## config.mk

```make
export PLATFORM = asap7
export DESIGN_NAME = alu_seq
export DESIGN_NICKNAME = d
export VERILOG_FILES = /design/src/rtl/alu_pkg.sv /design/src/rtl/alu_mul_iter.sv /design/src/rtl/alu_seq.sv
export SDC_FILE = /design/constraint.sdc
export NUM_CORES = 1
export LEC_CHECK = 0
export BUFFER_PORTS_ARGS = -buffer_cell BUFx2_ASAP7_75t_R
export CAP_MARGIN = 20
export CELL_PAD_IN_SITES_DETAIL_PLACEMENT = 1
export CELL_PAD_IN_SITES_GLOBAL_PLACEMENT = 2
export CORE_MARGIN = 1
export CORE_UTILIZATION = 25
export CORNER = BC
export CTS_CLUSTER_SIZE = 28
export DETAILED_ROUTE_END_ITERATION = 10
export PLACE_DENSITY = 0.61
export SYNTH_ARGS = -nofsm -noshare
export SYNTH_HDL_FRONTEND = slang
export SYNTH_HIERARCHICAL = 1
export SYNTH_MINIMUM_KEEP_SIZE = 0
export SYNTH_SLANG_ARGS = --single-unit
```

## constraint.sdc

```tcl
# times in ps, capacitances in fF
create_clock -name clk -period 334 [get_ports clk]
set_input_delay 33.4 -clock clk [delete_from_list [all_inputs] [get_ports clk]]
set_output_delay 33.4 -clock clk [all_outputs]
set_load 2 [all_outputs]
```

## src/rtl/alu_pkg.sv

```systemverilog
// alu_pkg: shared opcodes, flag bit indices and FSM states for alu_seq.
// Build option ALU_FAST_MUL_EN selects a single-cycle multiplier.
package alu_pkg;

  localparam logic [2:0] OP_AND = 3'b000;
  localparam logic [2:0] OP_OR  = 3'b001;
  localparam logic [2:0] OP_NOT = 3'b010;
  localparam logic [2:0] OP_LSL = 3'b011;
  localparam logic [2:0] OP_LSR = 3'b100;
  localparam logic [2:0] OP_ADD = 3'b101;
  localparam logic [2:0] OP_SUB = 3'b110;
  localparam logic [2:0] OP_MUL = 3'b111;

  localparam int FLG_Z = 0;
  localparam int FLG_P = 1;
  localparam int FLG_N = 2;
  localparam int FLG_C = 3;
  localparam int FLG_V = 4;

  typedef enum logic {
    ST_IDLE = 1'b0,
    ST_MUL  = 1'b1
  } state_t;

endpackage

```

## src/rtl/alu_mul_iter.sv

```systemverilog
// alu_mul_iter: right-shifting shift-add multiplier, one step per cycle.
// Used by alu_seq unless ALU_FAST_MUL_EN is defined.
module alu_mul_iter #(
  parameter int WIDTH = 8
) (
  input  logic               clk,
  input  logic               rst,
  input  logic               start,
  input  logic [WIDTH-1:0]   a,
  input  logic [WIDTH-1:0]   b,
  output logic               done,
  output logic [2*WIDTH-1:0] prod
);

  localparam int CW = $clog2(WIDTH) + 1;

  logic             active;
  logic [CW-1:0]    cnt;
  logic [WIDTH-1:0] mcand;
  logic [WIDTH-1:0] acc;
  logic [WIDTH-1:0] mplier;
  logic [WIDTH:0]   sum;

  assign sum  = {1'b0, acc}
              + (mplier[0] ? {1'b0, mcand} : '0);
  assign done = active & (cnt == CW'(WIDTH - 1));
  // Product as it will stand after this step's shift.
  assign prod = {sum, mplier[WIDTH-1:1]};

  always_ff @(posedge clk) begin
    if (rst) begin
      active <= 1'b0;
      cnt    <= '0;
      mcand  <= '0;
      acc    <= '0;
      mplier <= '0;
    end else if (start) begin
      active <= 1'b1;
      cnt    <= '0;
      mcand  <= a;
      acc    <= '0;
      mplier <= b;
    end else if (active) begin
      acc    <= sum[WIDTH:1];
      mplier <= {sum[0], mplier[WIDTH-1:1]};
      cnt    <= cnt + CW'(1);
      if (done) active <= 1'b0;
    end
  end

endmodule

```

## src/rtl/alu_seq.sv

```systemverilog
// alu_seq: registered ALU with valid/ready handshakes and iterative MUL.
// Build option ALU_FAST_MUL_EN selects a single-cycle multiplier.
module alu_seq
  import alu_pkg::*;
#(
  parameter int WIDTH = 8
) (
  input  logic             clk,
  input  logic             rst,
  input  logic             in_valid,
  output logic             in_ready,
  input  logic [2:0]       op,
  input  logic [WIDTH-1:0] a,
  input  logic [WIDTH-1:0] b,
  output logic             out_valid,
  input  logic             out_ready,
  output logic [WIDTH-1:0] res_lo,
  output logic [WIDTH-1:0] res_hi,
  output logic [4:0]       flags,
  output logic             busy
);

  localparam int M = WIDTH - 1;

  state_t               state_q;
  state_t               state_d;
  logic                 accept;
  logic                 mul_go;
  logic                 mul_done;
  logic [2*WIDTH-1:0]   mul_prod;
  logic                 load;
  logic [WIDTH:0]       add_s;
  logic [WIDTH:0]       sub_s;
  logic [WIDTH-1:0]     r_lo;
  logic [WIDTH-1:0]     r_hi;
  logic                 r_c;
  logic                 r_v;
  logic [4:0]           r_fl;

  assign in_ready = (state_q == ST_IDLE)
                  & (~out_valid | out_ready);
  assign accept   = in_valid & in_ready;
  assign busy     = (state_q == ST_MUL);
  assign load     = mul_done | (accept & ~mul_go);

`ifdef ALU_FAST_MUL_EN
  logic [2*WIDTH-1:0] fprod;

  assign mul_go   = 1'b0;
  assign mul_done = 1'b0;
  assign mul_prod = '0;
  assign fprod    = {{WIDTH{1'b0}}, a}
                  * {{WIDTH{1'b0}}, b};
`else
  assign mul_go = accept & (op == OP_MUL);

  alu_mul_iter #(
    .WIDTH (WIDTH)
  ) u_mul (
    .clk   (clk),
    .rst   (rst),
    .start (mul_go),
    .a     (a),
    .b     (b),
    .done  (mul_done),
    .prod  (mul_prod)
  );
`endif

  assign add_s = {1'b0, a} + {1'b0, b};
  assign sub_s = {1'b0, a} + {1'b0, ~b}
               + {{WIDTH{1'b0}}, 1'b1};

  always_comb begin
    r_lo = '0;
    r_hi = '0;
    r_c  = 1'b0;
    r_v  = 1'b0;
    if (mul_done) begin
      {r_hi, r_lo} = mul_prod;
      r_c = |mul_prod[2*WIDTH-1:WIDTH];
    end else begin
      unique case (op)
        OP_AND: r_lo = a & b;
        OP_OR:  r_lo = a | b;
        OP_NOT: r_lo = ~a;
        OP_LSL: begin
          r_lo = {a[M-1:0], 1'b0};
          r_c  = a[M];
        end
        OP_LSR: begin
          r_lo = {1'b0, a[M:1]};
          r_c  = a[0];
        end
        OP_ADD: begin
          r_lo = add_s[M:0];
          r_c  = add_s[WIDTH];
          r_v  = (a[M] == b[M]) & (add_s[M] != a[M]);
        end
        OP_SUB: begin
          r_lo = sub_s[M:0];
          r_c  = sub_s[WIDTH];
          r_v  = (a[M] != b[M]) & (sub_s[M] != a[M]);
        end
        OP_MUL: begin
`ifdef ALU_FAST_MUL_EN
          {r_hi, r_lo} = fprod;
          r_c = |fprod[2*WIDTH-1:WIDTH];
`endif
        end
      endcase
    end
  end

  always_comb begin
    r_fl        = '0;
    r_fl[FLG_Z] = ~|r_lo;
    r_fl[FLG_P] = ~^r_lo;
    r_fl[FLG_N] = r_lo[M];
    r_fl[FLG_C] = r_c;
    r_fl[FLG_V] = r_v;
  end

  always_comb begin
    state_d = state_q;
    unique case (state_q)
      ST_IDLE: if (mul_go)   state_d = ST_MUL;
      ST_MUL:  if (mul_done) state_d = ST_IDLE;
    endcase
  end

  always_ff @(posedge clk) begin
    if (rst) begin
      state_q   <= ST_IDLE;
      out_valid <= 1'b0;
      res_lo    <= '0;
      res_hi    <= '0;
      flags     <= '0;
    end else begin
      state_q <= state_d;
      if (load) begin
        out_valid <= 1'b1;
        res_lo    <= r_lo;
        res_hi    <= r_hi;
        flags     <= r_fl;
      end else if (out_ready) begin
        out_valid <= 1'b0;
      end
    end
  end

endmodule

```

==> metrics.md, run 1 <==
| Metric | Value |
|---|---|
| Place WS | `2.84 ps` |
| I/O pin cnt | `47` |
| Port Buffers | `46` |
| Setup CP Type | `flop to flop` |
| Net Switching | `0.205 mW` |
| CP Launch Type | `flop` |
| Core Rows | `60` |
| Die H | `18.4 um` |
| Setup_tns | `0 ps` |
| HPWL Detailed | `1.36 mm` |
| Gr usage total | `5.94%` |
| Flop pwr share | `39.0%` |
| Fraction of layout cells with a size suffix above 1 | `42.7%` |
| Fin crit share | `94.5%` |
| Post-CTS Resized | `0` |
| Synth cell types | `45` |
| Starting DRT DRC Count | `111` |
| Yosys warnings | `33` |
| Reg clk slew, reported paths | `23 ps` |
| Vias per cell | `7.01` |
| Final instance area | `73.4 um^2` |
| Clock Skew | `2.52 ps` |
| DRC | `0` |
| Max rail drop VDD | `3030 uV` |
| Comb power frac | `34.8%` |
| Clk pwr share | `26.2%` |
| Synthesized area | `67.5 um^2` |
| Postcts setup bufs | `0` |
| Number of diodes | `0` |
| Syn Nets | `612` |
| Core ar. | `265 um^2` |
| Overflow after GRT | `0` |
| Longest Clk Path Bufs | `2` |
| Total clock sinks | `51` |
| Critical Path RT | `381 ps` |
| Synthesized area per cell | `0.115 um^2` |
| H-Tree Depth | `2` |
| Worst path max stage delay | `50 ps` |
| Post-synth top area share | `22.0%` |
| Fillers | `1,451` |
| Endpoints failing setup | `0` |
| Die ar. | `340 um^2` |
| Worst-Skew Late Latency | `45 ps` |
| Achievable Freq | `3170 MHz` |
| CP Cell Sequence | `OR3x1, FAx1, INVx1, OR4x1, AND4x1, AO22x2, AO21x1, OAI21x1, OR4x1, OR3x1, OR4x1, AND3x1, OA21x2` |
| Cell taking the most area after synthesis | `DFFHQNx1` |
| Arrival time at the worst endpoint | `363 ps` |
| Die X | `18.4 um` |
| Internal power | `0.435 mW` |
| RD Place Congestion | `0.551` |
| Slew @ Worst Pin | `96.7 ps` |
| Post-synthesis sequential area ratio | `22.0%` |
| CTS buffer count | `5` |
| Endpoints failing hold | `0` |
| Element type at the critical path end | `flop` |
| Outcome | `completed` |
| Hold slack | `3.95 ps` |
| Slowest CP cell | `DFFHQNx1` |
| Area grow syn2layout | `8.75%` |
| 1st-pass router iterations | `4` |
| Pleak | `49.8 nW` |
| Syn Inst Count | `585` |
| Max-cap violations | `0` |
| Largest net degree at the start of global routing | `35` |
| First-pass GRT wire length | `2.62 mm` |
| Antenna Nets Post-Route | `0` |
| Root Buffer | `BUFx4` |
| Cts hold-fix bufs | `0` |
| Pins Over Slew Limit | `0` |
| Placed cell areas | `72.3 um^2` |
| RSZ-0062 raised after global routing | `no` |
| Vias after detailed routing | `5,139` |
| Synth top area cells | `DFFHQNx1, AND2x2, NAND2x1` |
| Final #Nets | `639` |
| CTS tree | `done` |
| Register bit total from synthesis | `51` |
| CP max FO | `4` |
| Drt total wl | `1.70 mm` |
| Hold Path Class | `input pin to flop` |
| WL/cell | `2.32 um` |
| Most Frequent Cell on Critical Path | `OR4x1` |
| Pwr/cell area | `8720 nW/um^2` |
| Worst Setup Slack, final | `18.2 ps` |
| Initial Util | `25.5%` |
| Number of global-route vias before repair | `4,940` |
| Sw frac | `32.0%` |
| Max_slew headroom | `69.8%` |
| Min Clock Period, post-route | `316 ps` |
==> synth_stat cells (all sizes together) <==
master / n
AND2: 45
AND3: 28
AND4: 7
AO21: 31
AO22: 12
AO221: 9
AO222: 1
AO31: 2
AO32: 8
AOI21: 10
AOI22: 1
AOI221: 5
BUF: 52
DFFHQN: 51
FA: 4
INV: 67
MAJ: 17
NAND2: 42
NAND3: 1
NOR2: 27
NOR3: 1
OA21: 24
OA211: 30
OA22: 1
OA31: 3
OAI21: 12
OAI22: 3
OR2: 23
OR3: 20
OR4: 17
OR5: 2
XNOR2: 22
XOR2: 7
==> critical path: cells and delay by family (launching register included) <==
kind | cells | cell delay, ps
AND/OR/NAND/NOR | 7 | 154
flip-flops | 1 | 50
AO/OA/AOI/OAI | 4 | 72
adder cells (fa/ha/maj) | 1 | 20
buffers and inverters | 1 | 20
==> metrics by stage <==
step / utilization (%) / total power [mW] / cells
CTS: 27.7 / 0.647 / 733
finish: 27.7 / 0.640 / 733
floorplan: - / 0.450 / 585
detailed placement: 27.3 / 0.483 / 725
global route: 27.7 / 0.661 / 733
global placement: 27.3 / 0.482 / 725
==> flip-flops by register name, indices dropped and copies added (netlist names) <==
| name | flops |
|---|---|
| flags | 5 |
| busy | 1 |
| res_hi | 8 |
| u_mul/mplier | 8 |
| u_mul/cnt | 4 |
| u_mul/mcand | 8 |
| u_mul/active | 1 |
| res_lo | 7 |
| u_mul/acc | 8 |
| out_valid | 1 |
==> worst paths after layout <==
check	from	end	cells past startpoint	slack [ps]
min reg2reg	u_mul/acc[7]	u_mul/acc[7]	1	46
max	u_mul/mplier[0]	flags[3]	13	18
min	rst	flags[2]	2	4
max reg2reg	u_mul/mplier[0]	flags[3]	13	18
==> cell families (layout without fill, tap and decap cells) <==
kind of cell	after synthesis	in the layout	synth area share [%]
and+or+nand+nor	213	213	28.4
AOI/OAI and AO/OA	152	152	26.9
buffers and inverters	119	147	11.1
adders and majority gates	21	21	4.51
xor gates and xnor gates	29	29	7.02
DFF	51	51	22.0
==> final cells by class <==
type | instances | area (um^2) | area share, %
Multi-Input combinational cell | 415 | 45.1 | 61.5
Sequential cell | 51 | 14.9 | 20.3
Timing Repair Buffer | 72 | 5.69 | 7.74
Tap cell | 120 | 3.50 | 4.77
Inverter | 67 | 3.06 | 4.17
Clock buffer | 7 | 1.06 | 1.45
Clock inverter | 1 | 0.102 | 0.139
==> power groups by stage <==
stage / clock network, mW / logic [mW] / registers [mW]
5_1_grt: 0.177 / 0.234 / 0.250
6_report: 0.168 / 0.223 / 0.250
4_1_cts: 0.173 / 0.225 / 0.250
3_5_place_dp: 0 / 0.224 / 0.259
2_1_floorplan: 0 / 0.193 / 0.257
3_3_place_gp: 0 / 0.222 / 0.259
==> metal layers <==
metal / track usage (%) / vias up / wire length, um
M6: 0 / 0 / 0
M2: 14.8 / 2914 / 788
M1: - / 2047 / -
M3: 11.8 / 160 / 806
M5: 1.06 / 0 / 29
M4: 1.17 / 18 / 75
M7: 0 / - / 0
==> cell usage in the layout, fill, tap and decap left out, types with 4 or more instances in the layout <==
cell type	netlist	layout
INVx2	7	7
MAJx2	17	17
AO22x1	11	10
OR3x1	20	20
AO221x1	9	9
NOR2x1	27	27
DFFHQNx1	51	51
INVx1	59	59
AND2x2	45	45
AND3x1	27	27
OA21x2	24	24
FAx1	4	4
AOI221x1	5	5
BUFx3	12	25
OA211x2	30	30
OR2x2	23	23
BUFx4	0	5
AO21x1	30	30
XNOR2x1	4	4
AOI21x1	10	10
AO32x1	7	7
AND4x1	7	7
OR4x1	17	17
OAI21x1	12	12
XNOR2x2	18	18
NAND2x1	42	42
BUFx2	34	46
XOR2x2	5	5
No activity file was read; power rests on OpenSTA's default activity.
==> run 2: changes to the inputs <==
--- a/config.mk
+++ b/config.mk
@@ -5,6 +5,7 @@
 export SDC_FILE = /design/constraint.sdc
 export NUM_CORES = 1
 export LEC_CHECK = 0
+export ABC_AREA = 1
 export BUFFER_PORTS_ARGS = -buffer_cell BUFx2_ASAP7_75t_R
 export CAP_MARGIN = 20
 export CELL_PAD_IN_SITES_DETAIL_PLACEMENT = 1
@@ -14,7 +15,7 @@
 export CORNER = BC
 export CTS_CLUSTER_SIZE = 28
 export DETAILED_ROUTE_END_ITERATION = 10
-export PLACE_DENSITY = 0.61
+export PLACE_DENSITY = 0.62
 export SYNTH_ARGS = -nofsm -noshare
 export SYNTH_HDL_FRONTEND = slang
 export SYNTH_HIERARCHICAL = 1
==> metrics.md, run 2 <==
| Metric | Value |
|---|---|
| Syn Inst Count | `613` |
| Post-synth top area share | `21.5%` |
| Reg clk slew, reported paths | `24 ps` |
| Core Rows | `61` |
| Most frequent cells in the layout | `INVx1, NAND2x1, NOR2x1` |
| H-Tree Depth | `2` |
| Internal power | `0.378 mW` |
| Net Switching | `0.225 mW` |
| Fin crit share | `86.6%` |
| Top cells by count, synth | `INVx1, NAND2x1, NOR2x1` |
| Register bit total from synthesis | `51` |
| Final #Nets | `671` |
| Largest net degree at the start of global routing | `18` |
| Drt total wl | `1.66 mm` |
| Commonest non-fill, non-tap cell in the layout | `INVx1` |
| RSZ-0062 raised after global routing | `no` |
| Yosys warnings | `33` |
| Synthesized area per cell | `0.113 um^2` |
| R2R Setup Slk | `45 ps` |
| FF+latch area | `14.9 um^2` |
| Synth async-reset ratio | `0%` |
| HPWL Detailed | `1.42 mm` |
| CTS tree | `done` |
| CTS buffer count | `5` |
| Worst-Skew Late Latency | `45 ps` |
| Worst r2r src | `u_mul/cnt[0]` |
| CP Cell Sequence | `NOR2x1, AND3x1, AND2x2, INVx1, NOR2x1, AOI21x1, XNOR2x2, AOI21x1, OAI21x1, NAND2x1, AOI21x1, AOI21x1` |
| Comb power frac | `37.5%` |
| Min Clock Period, post-route | `289 ps` |
| Vias per cell | `6.39` |
| Setup_tns | `0 ps` |
| Die ar. | `348 um^2` |
| DRC | `0` |
| WHS Endpoint | `flags[0]` |
| Setup CP Type | `flop to flop` |
| Longest Clk Path Bufs | `2` |
| Slowest CP cell | `DFFHQNx1` |
| Clk pwr share | `21.3%` |
| Vias after detailed routing | `4,902` |
| Flop pwr share | `41.2%` |
| Die H | `18.6 um` |
| Overflow after GRT | `0` |
| Pleak | `47.8 nW` |
| 1st-pass router iterations | `3` |
| Antenna Nets Post-Route | `0` |
| Hold_sp | `rst` |
| Fillers | `1,500` |
| Arrival time at the worst endpoint | `327 ps` |
| Pwr/cell area | `8070 nW/um^2` |
| Root Buffer | `BUFx4` |
| Post-CTS Resized | `0` |
| Synthesized area | `69.2 um^2` |
| Sw frac | `37.4%` |
| Pins Over Slew Limit | `0` |
| Clock Skew | `2.81 ps` |
| Most common cell in the synthesized netlist | `INVx1` |
| Critical Path RT | `372 ps` |
| Area grow syn2layout | `7.90%` |
| M2 GRT Util | `13.4%` |
| Worst R2R End | `flags[1]` |
| CP Launch Type | `flop` |
| Endpoints failing hold | `0` |
| Post-synthesis sequential area ratio | `21.5%` |
| Achievable Freq | `3460 MHz` |
| Number of global-route vias before repair | `4,945` |
| Most Frequent Cell on Critical Path | `AOI21x1` |
| R2R cell count | `12` |
| Postcts setup bufs | `0` |
| Core ar. | `273 um^2` |
| Synth cell types | `42` |
| Max_slew headroom | `72.9%` |
| Element type at the critical path end | `flop` |
| M4 Use GR | `0.951%` |
| Cell taking the most area after synthesis | `DFFHQNx1` |
| WL/cell | `2.16 um` |
| Syn Nets | `640` |
| Fraction of layout cells with a size suffix above 1 | `30.7%` |
| Outcome | `completed` |
| Slew @ Worst Pin | `86.7 ps` |
| Endpoints failing setup | `0` |
| Area occupied by multi-input gates | `46.3 um^2` |
| Cts hold-fix bufs | `0` |
| M3 Resource Use GR | `12.9%` |
| Busiest grt layer | `M2` |
| Starting DRT DRC Count | `127` |
| Gr usage total | `5.98%` |
| Hold Path Class | `input pin to flop` |
| Max-cap violations | `0` |
| Number of diodes | `0` |
| RD Place Congestion | `0.536` |
| Synth top area cells | `DFFHQNx1, NAND2x1, NOR2x1` |
| Main synth FF type | `DFFHQNx1` |
| Max rail drop VDD | `2370 uV` |
| Hold Path Cell Cnt | `2` |
| Total Power | `0.603 mW` |
| Port Buffers | `46` |
| Worst path max stage delay | `47 ps` |
| CP max FO | `11` |
| I/O pin cnt | `47` |
| First-pass GRT wire length | `2.62 mm` |
| Total clock sinks | `51` |
| Die X | `18.6 um` |
| Initial Util | `25.4%` |
-- run 2: changes by cell type in the layout (fill, tap and decap cells not counted), sizes merged, moves of 18 or more --
| cell | delta |
|---|---|
| AND2 | -23 |
| AOI21 | +30 |
| BUF | -18 |
| INV | +42 |
| NAND2 | +37 |
| NOR2 | +51 |
| OA21 | +19 |
| OA211 | -23 |
| OR2 | -21 |
| XNOR2 | -19 |
-- run 2: power by group through the flow --
stage	clock network, mW	registers (mW)	logic [mW]
after detailed placement	0	0.258	0.228
after CTS	0.132	0.249	0.229
after floorplan	0	0.257	0.194
after global routing	0.137	0.249	0.238
final	0.129	0.248	0.226
after global placement	0	0.258	0.227
-- run 2: cells by family after synthesis --
logic type                 count (synthesis)  share of synthesized area, %
and+or+nand+nor                          224                          32.4
xor gates and xnor gates                  25                          5.85
buffers and inverters                    139                          11.6
adders and majority gates                  8                          1.94
AOI/OAI and AO/OA                        166                          26.8
DFF                                       51                          21.5
-- run 2: layout make-up --
| class | count | area share, % |
|---|---|---|
| clock inverters | 2 | 0.273 |
| flip-flops and latches | 51 | 19.9 |
| clock buffers | 6 | 0.781 |
| multi-input cells | 423 | 62.0 |
| repair buffers | 55 | 5.54 |
| inverters | 108 | 6.69 |
| well taps | 122 | 4.76 |
-- run 2: worst max path at each step --
stage / start / end / slack [ps] / depth (start not counted)
after floorplan: u_mul/active / flags[1] / 41 / 14
after global placement: a[0] / flags[1] / 26 / 16
after detailed placement: a[0] / flags[1] / 24 / 16
after CTS: u_mul/cnt[0] / flags[1] / 43 / 14
after global routing: u_mul/cnt[0] / flags[1] / 31 / 12
final: u_mul/cnt[0] / flags[1] / 45 / 12
-- run 2: critical path: cells and delay by family, from the launching register on --
family          cells  cell delay, ps
compound gates      5              67
xor+xnor            1              34
buf+inv             1              34
flops               1              47
simple gates        5              92
-- run 2: layer usage --
metal,wire length [um],vias to the layer above
M2,680,2719
M7,0,-
M1,-,2001
M5,59,0
M3,857,139
M6,0,0
M4,59,43
-- run 2: stage by stage --
| step | hold WS, ps | area, um^2 | util [%] | setup slack (ps) | std cells |
|---|---|---|---|---|---|
| final | 4.00 | 74.7 | 27.4 | 44.7 | 767 |
| after global routing | 3.54 | 74.7 | 27.4 | 31.3 | 767 |
| after CTS | 1.66 | 74.7 | 27.4 | 43.1 | 767 |
| after detailed placement | 38.2 | 73.9 | 27.1 | 23.6 | 759 |
| after global placement | 36.3 | 73.9 | 27.1 | 26.2 | 759 |
| after floorplan | 28.1 | 69.2 | - | 41.5 | 613 |
==> run 3: changes to the inputs <==
--- a/config.mk
+++ b/config.mk
@@ -6,7 +6,7 @@
 export NUM_CORES = 1
 export LEC_CHECK = 0
 export ABC_AREA = 1
-export BUFFER_PORTS_ARGS = -buffer_cell BUFx2_ASAP7_75t_R
+export BUFFER_PORTS_ARGS = -buffer_cell BUFx4_ASAP7_75t_R
 export CAP_MARGIN = 20
 export CELL_PAD_IN_SITES_DETAIL_PLACEMENT = 1
 export CELL_PAD_IN_SITES_GLOBAL_PLACEMENT = 2
@@ -15,7 +15,7 @@
 export CORNER = BC
 export CTS_CLUSTER_SIZE = 28
 export DETAILED_ROUTE_END_ITERATION = 10
-export PLACE_DENSITY = 0.62
+export PLACE_DENSITY = 0.61
 export SYNTH_ARGS = -nofsm -noshare
 export SYNTH_HDL_FRONTEND = slang
 export SYNTH_HIERARCHICAL = 1
==> metrics.md, run 3 (synthesis results as in run 2) <==
| Metric | Value |
|---|---|
| I/O pin cnt | `47` |
| Reg clk slew, reported paths | `27 ps` |
| Vias per cell | `6.37` |
| Worst r2r src | `u_mul/cnt[0]` |
| Gr usage total | `6.01%` |
| Worst path max stage delay | `48 ps` |
| RSZ-0062 raised after global routing | `no` |
| Slew @ Worst Pin | `89.7 ps` |
| Most frequent cells in the layout | `INVx1, NAND2x1, NOR2x1` |
| Number of diodes | `0` |
| Crit path max-delay family | `simple AND/OR/NAND/NOR gates` |
| Worst setup path startpoint | `u_mul/cnt[0]` |
| Max-cap violations | `0` |
| Fin crit share | `87.6%` |
| Pwr/cell area | `8560 nW/um^2` |
| Critical Path RT | `371 ps` |
| Initial Util | `25.4%` |
| Setup_tns | `0 ps` |
| Antenna Nets Post-Route | `0` |
| Root Buffer | `BUFx4` |
| Core ar. | `273 um^2` |
| Pins Over Slew Limit | `0` |
| M4 Wirelength | `37 um` |
| M3 WL post-DR | `900 um` |
| Outcome | `completed` |
| Achievable Freq | `3420 MHz` |
| Setup CP Type | `flop to flop` |
| WL/cell | `2.20 um` |
| Max rail drop VDD | `3410 uV` |
| Die H | `18.6 um` |
| Port Buffers | `46` |
| HPWL Detailed | `1.43 mm` |
| Longest Clk Path Bufs | `2` |
| Dpl cells | `759` |
| Cts hold-fix bufs | `0` |
| Starting DRT DRC Count | `46` |
| Comb power frac | `35.8%` |
| Max_slew headroom | `72.0%` |
| 1st-pass router iterations | `4` |
| Internal power | `0.422 mW` |
| Total clock sinks | `51` |
| Net Switching | `0.232 mW` |
| Clock Skew | `5.27 ps` |
| Postcts setup bufs | `0` |
| Worst-Skew Late Latency | `48 ps` |
| Fraction of layout cells with a size suffix above 1 | `30.7%` |
| Element type at the critical path end | `flop` |
| Endpoints failing hold | `0` |
| Endpoints failing setup | `0` |
| First-pass GRT wire length | `2.61 mm` |
| Sw frac | `35.4%` |
| Number of global-route vias before repair | `4,917` |
| Drt total wl | `1.69 mm` |
| Hold Path Class | `input pin to flop` |
| Min Clock Period, post-route | `293 ps` |
| CP Cell Sequence | `NOR2x1, AND3x1, AND2x2, INVx1, BUFx3, NOR2x1, INVx1, OAI21x1, NAND2x1, OR4x1, OR3x1, AOI21x1` |
| Fillers | `1,535` |
| CP max FO | `9` |
| Slowest CP cell | `DFFHQNx1` |
| CTS buffer count | `5` |
| Total Power | `0.654 mW` |
| CTS tree | `done` |
| DRC | `0` |
| WL M2 | `686 um` |
| Pleak | `49.9 nW` |
| Flop pwr share | `38.0%` |
| Buf/Inv on CP | `3` |
| Final #Nets | `671` |
| Die X | `18.6 um` |
| Die ar. | `348 um^2` |
| Largest net degree at the start of global routing | `19` |
| Arrival time at the worst endpoint | `329 ps` |
| Vias after detailed routing | `4,886` |
| Commonest non-fill, non-tap cell in the layout | `INVx1` |
| H-Tree Depth | `2` |
| Overflow after GRT | `0` |
| Clk pwr share | `26.3%` |
| CP Launch Type | `flop` |
| RD Place Congestion | `0.541` |
| Finished Layout Cells | `767` |
| Post-CTS Resized | `0` |
| Core Rows | `61` |
| Area grow syn2layout | `10.4%` |
| Hold_sp | `rst` |
## run 3: changes by cell type in the layout (fill, tap and decap cells not counted)
cell / previous run / this run
BUFx2: 47 / 0
BUFx4: 5 / 51
BUFx24: 0 / 1
INVx5: 2 / 1
INVx8: 0 / 1
## run 3: path summary, 6_finish.rpt
| kind | cells past startpoint | end | slack [ps] |
|---|---|---|---|
| max | 12 | flags[0] | 41 |
| min | 2 | flags[0] | 3 |
| max reg2reg | 12 | flags[0] | 41 |
| min reg2reg | 1 | u_mul/cnt[1] | 39 |
## run 3: layout make-up
| class | count | area [um^2] | area share [%] |
|---|---|---|---|
| timing repair buffer | 55 | 5.48 | 7.17 |
| tap | 122 | 3.56 | 4.65 |
| clock inverter | 2 | 0.248 | 0.324 |
| sequential | 51 | 14.9 | 19.5 |
| multi-input combinational | 423 | 46.3 | 60.6 |
| clock buffer | 6 | 0.948 | 1.24 |
| inverter | 108 | 5.00 | 6.54 |
## run 3: power groups by stage
stage | sequential, mW | combinational, mW | clock, mW
2_1_floorplan | 0.257 | 0.194 | 0
3_3_place_gp | 0.258 | 0.234 | 0
3_5_place_dp | 0.258 | 0.236 | 0
4_1_cts | 0.248 | 0.237 | 0.176
5_1_grt | 0.249 | 0.246 | 0.182
6_report | 0.248 | 0.234 | 0.172
## run 3: routing by layer
metal	vias up	share of wire [%]	track usage (%)
M3	96	53	13.4
M5	0	3.5	1.76
M2	2745	41	12.8
M1	2000	-	-
M4	45	2.2	0.985
M6	0	0	0
M7	-	0	0
## run 3: worst reg2reg max path, stage by stage, from the launching register on
cell and delay, ps:
DFFHQNx1 48, NOR2x1 18, AND3x1 28, AND2x2 18, INVx1 26, BUFx3 31, NOR2x1 17, INVx1 12
OAI21x1 10, NAND2x1 16, OR4x1 27, OR3x1 23, AOI21x1 9
## run 3: through the flow
stage | util, % | cell area [um^2] | setup WS, ps | hold slack, ps
final | 28.0 | 76.5 | 41.5 | 3.07
after floorplan | - | 69.2 | 41.5 | 28.1
after global routing | 28.0 | 76.5 | 28.6 | 1.83
after CTS | 28.0 | 76.5 | 44.0 | 0.998
after detailed placement | 27.6 | 75.3 | 23.4 | 37.7
after global placement | 27.6 | 75.3 | 24.9 | 36.3
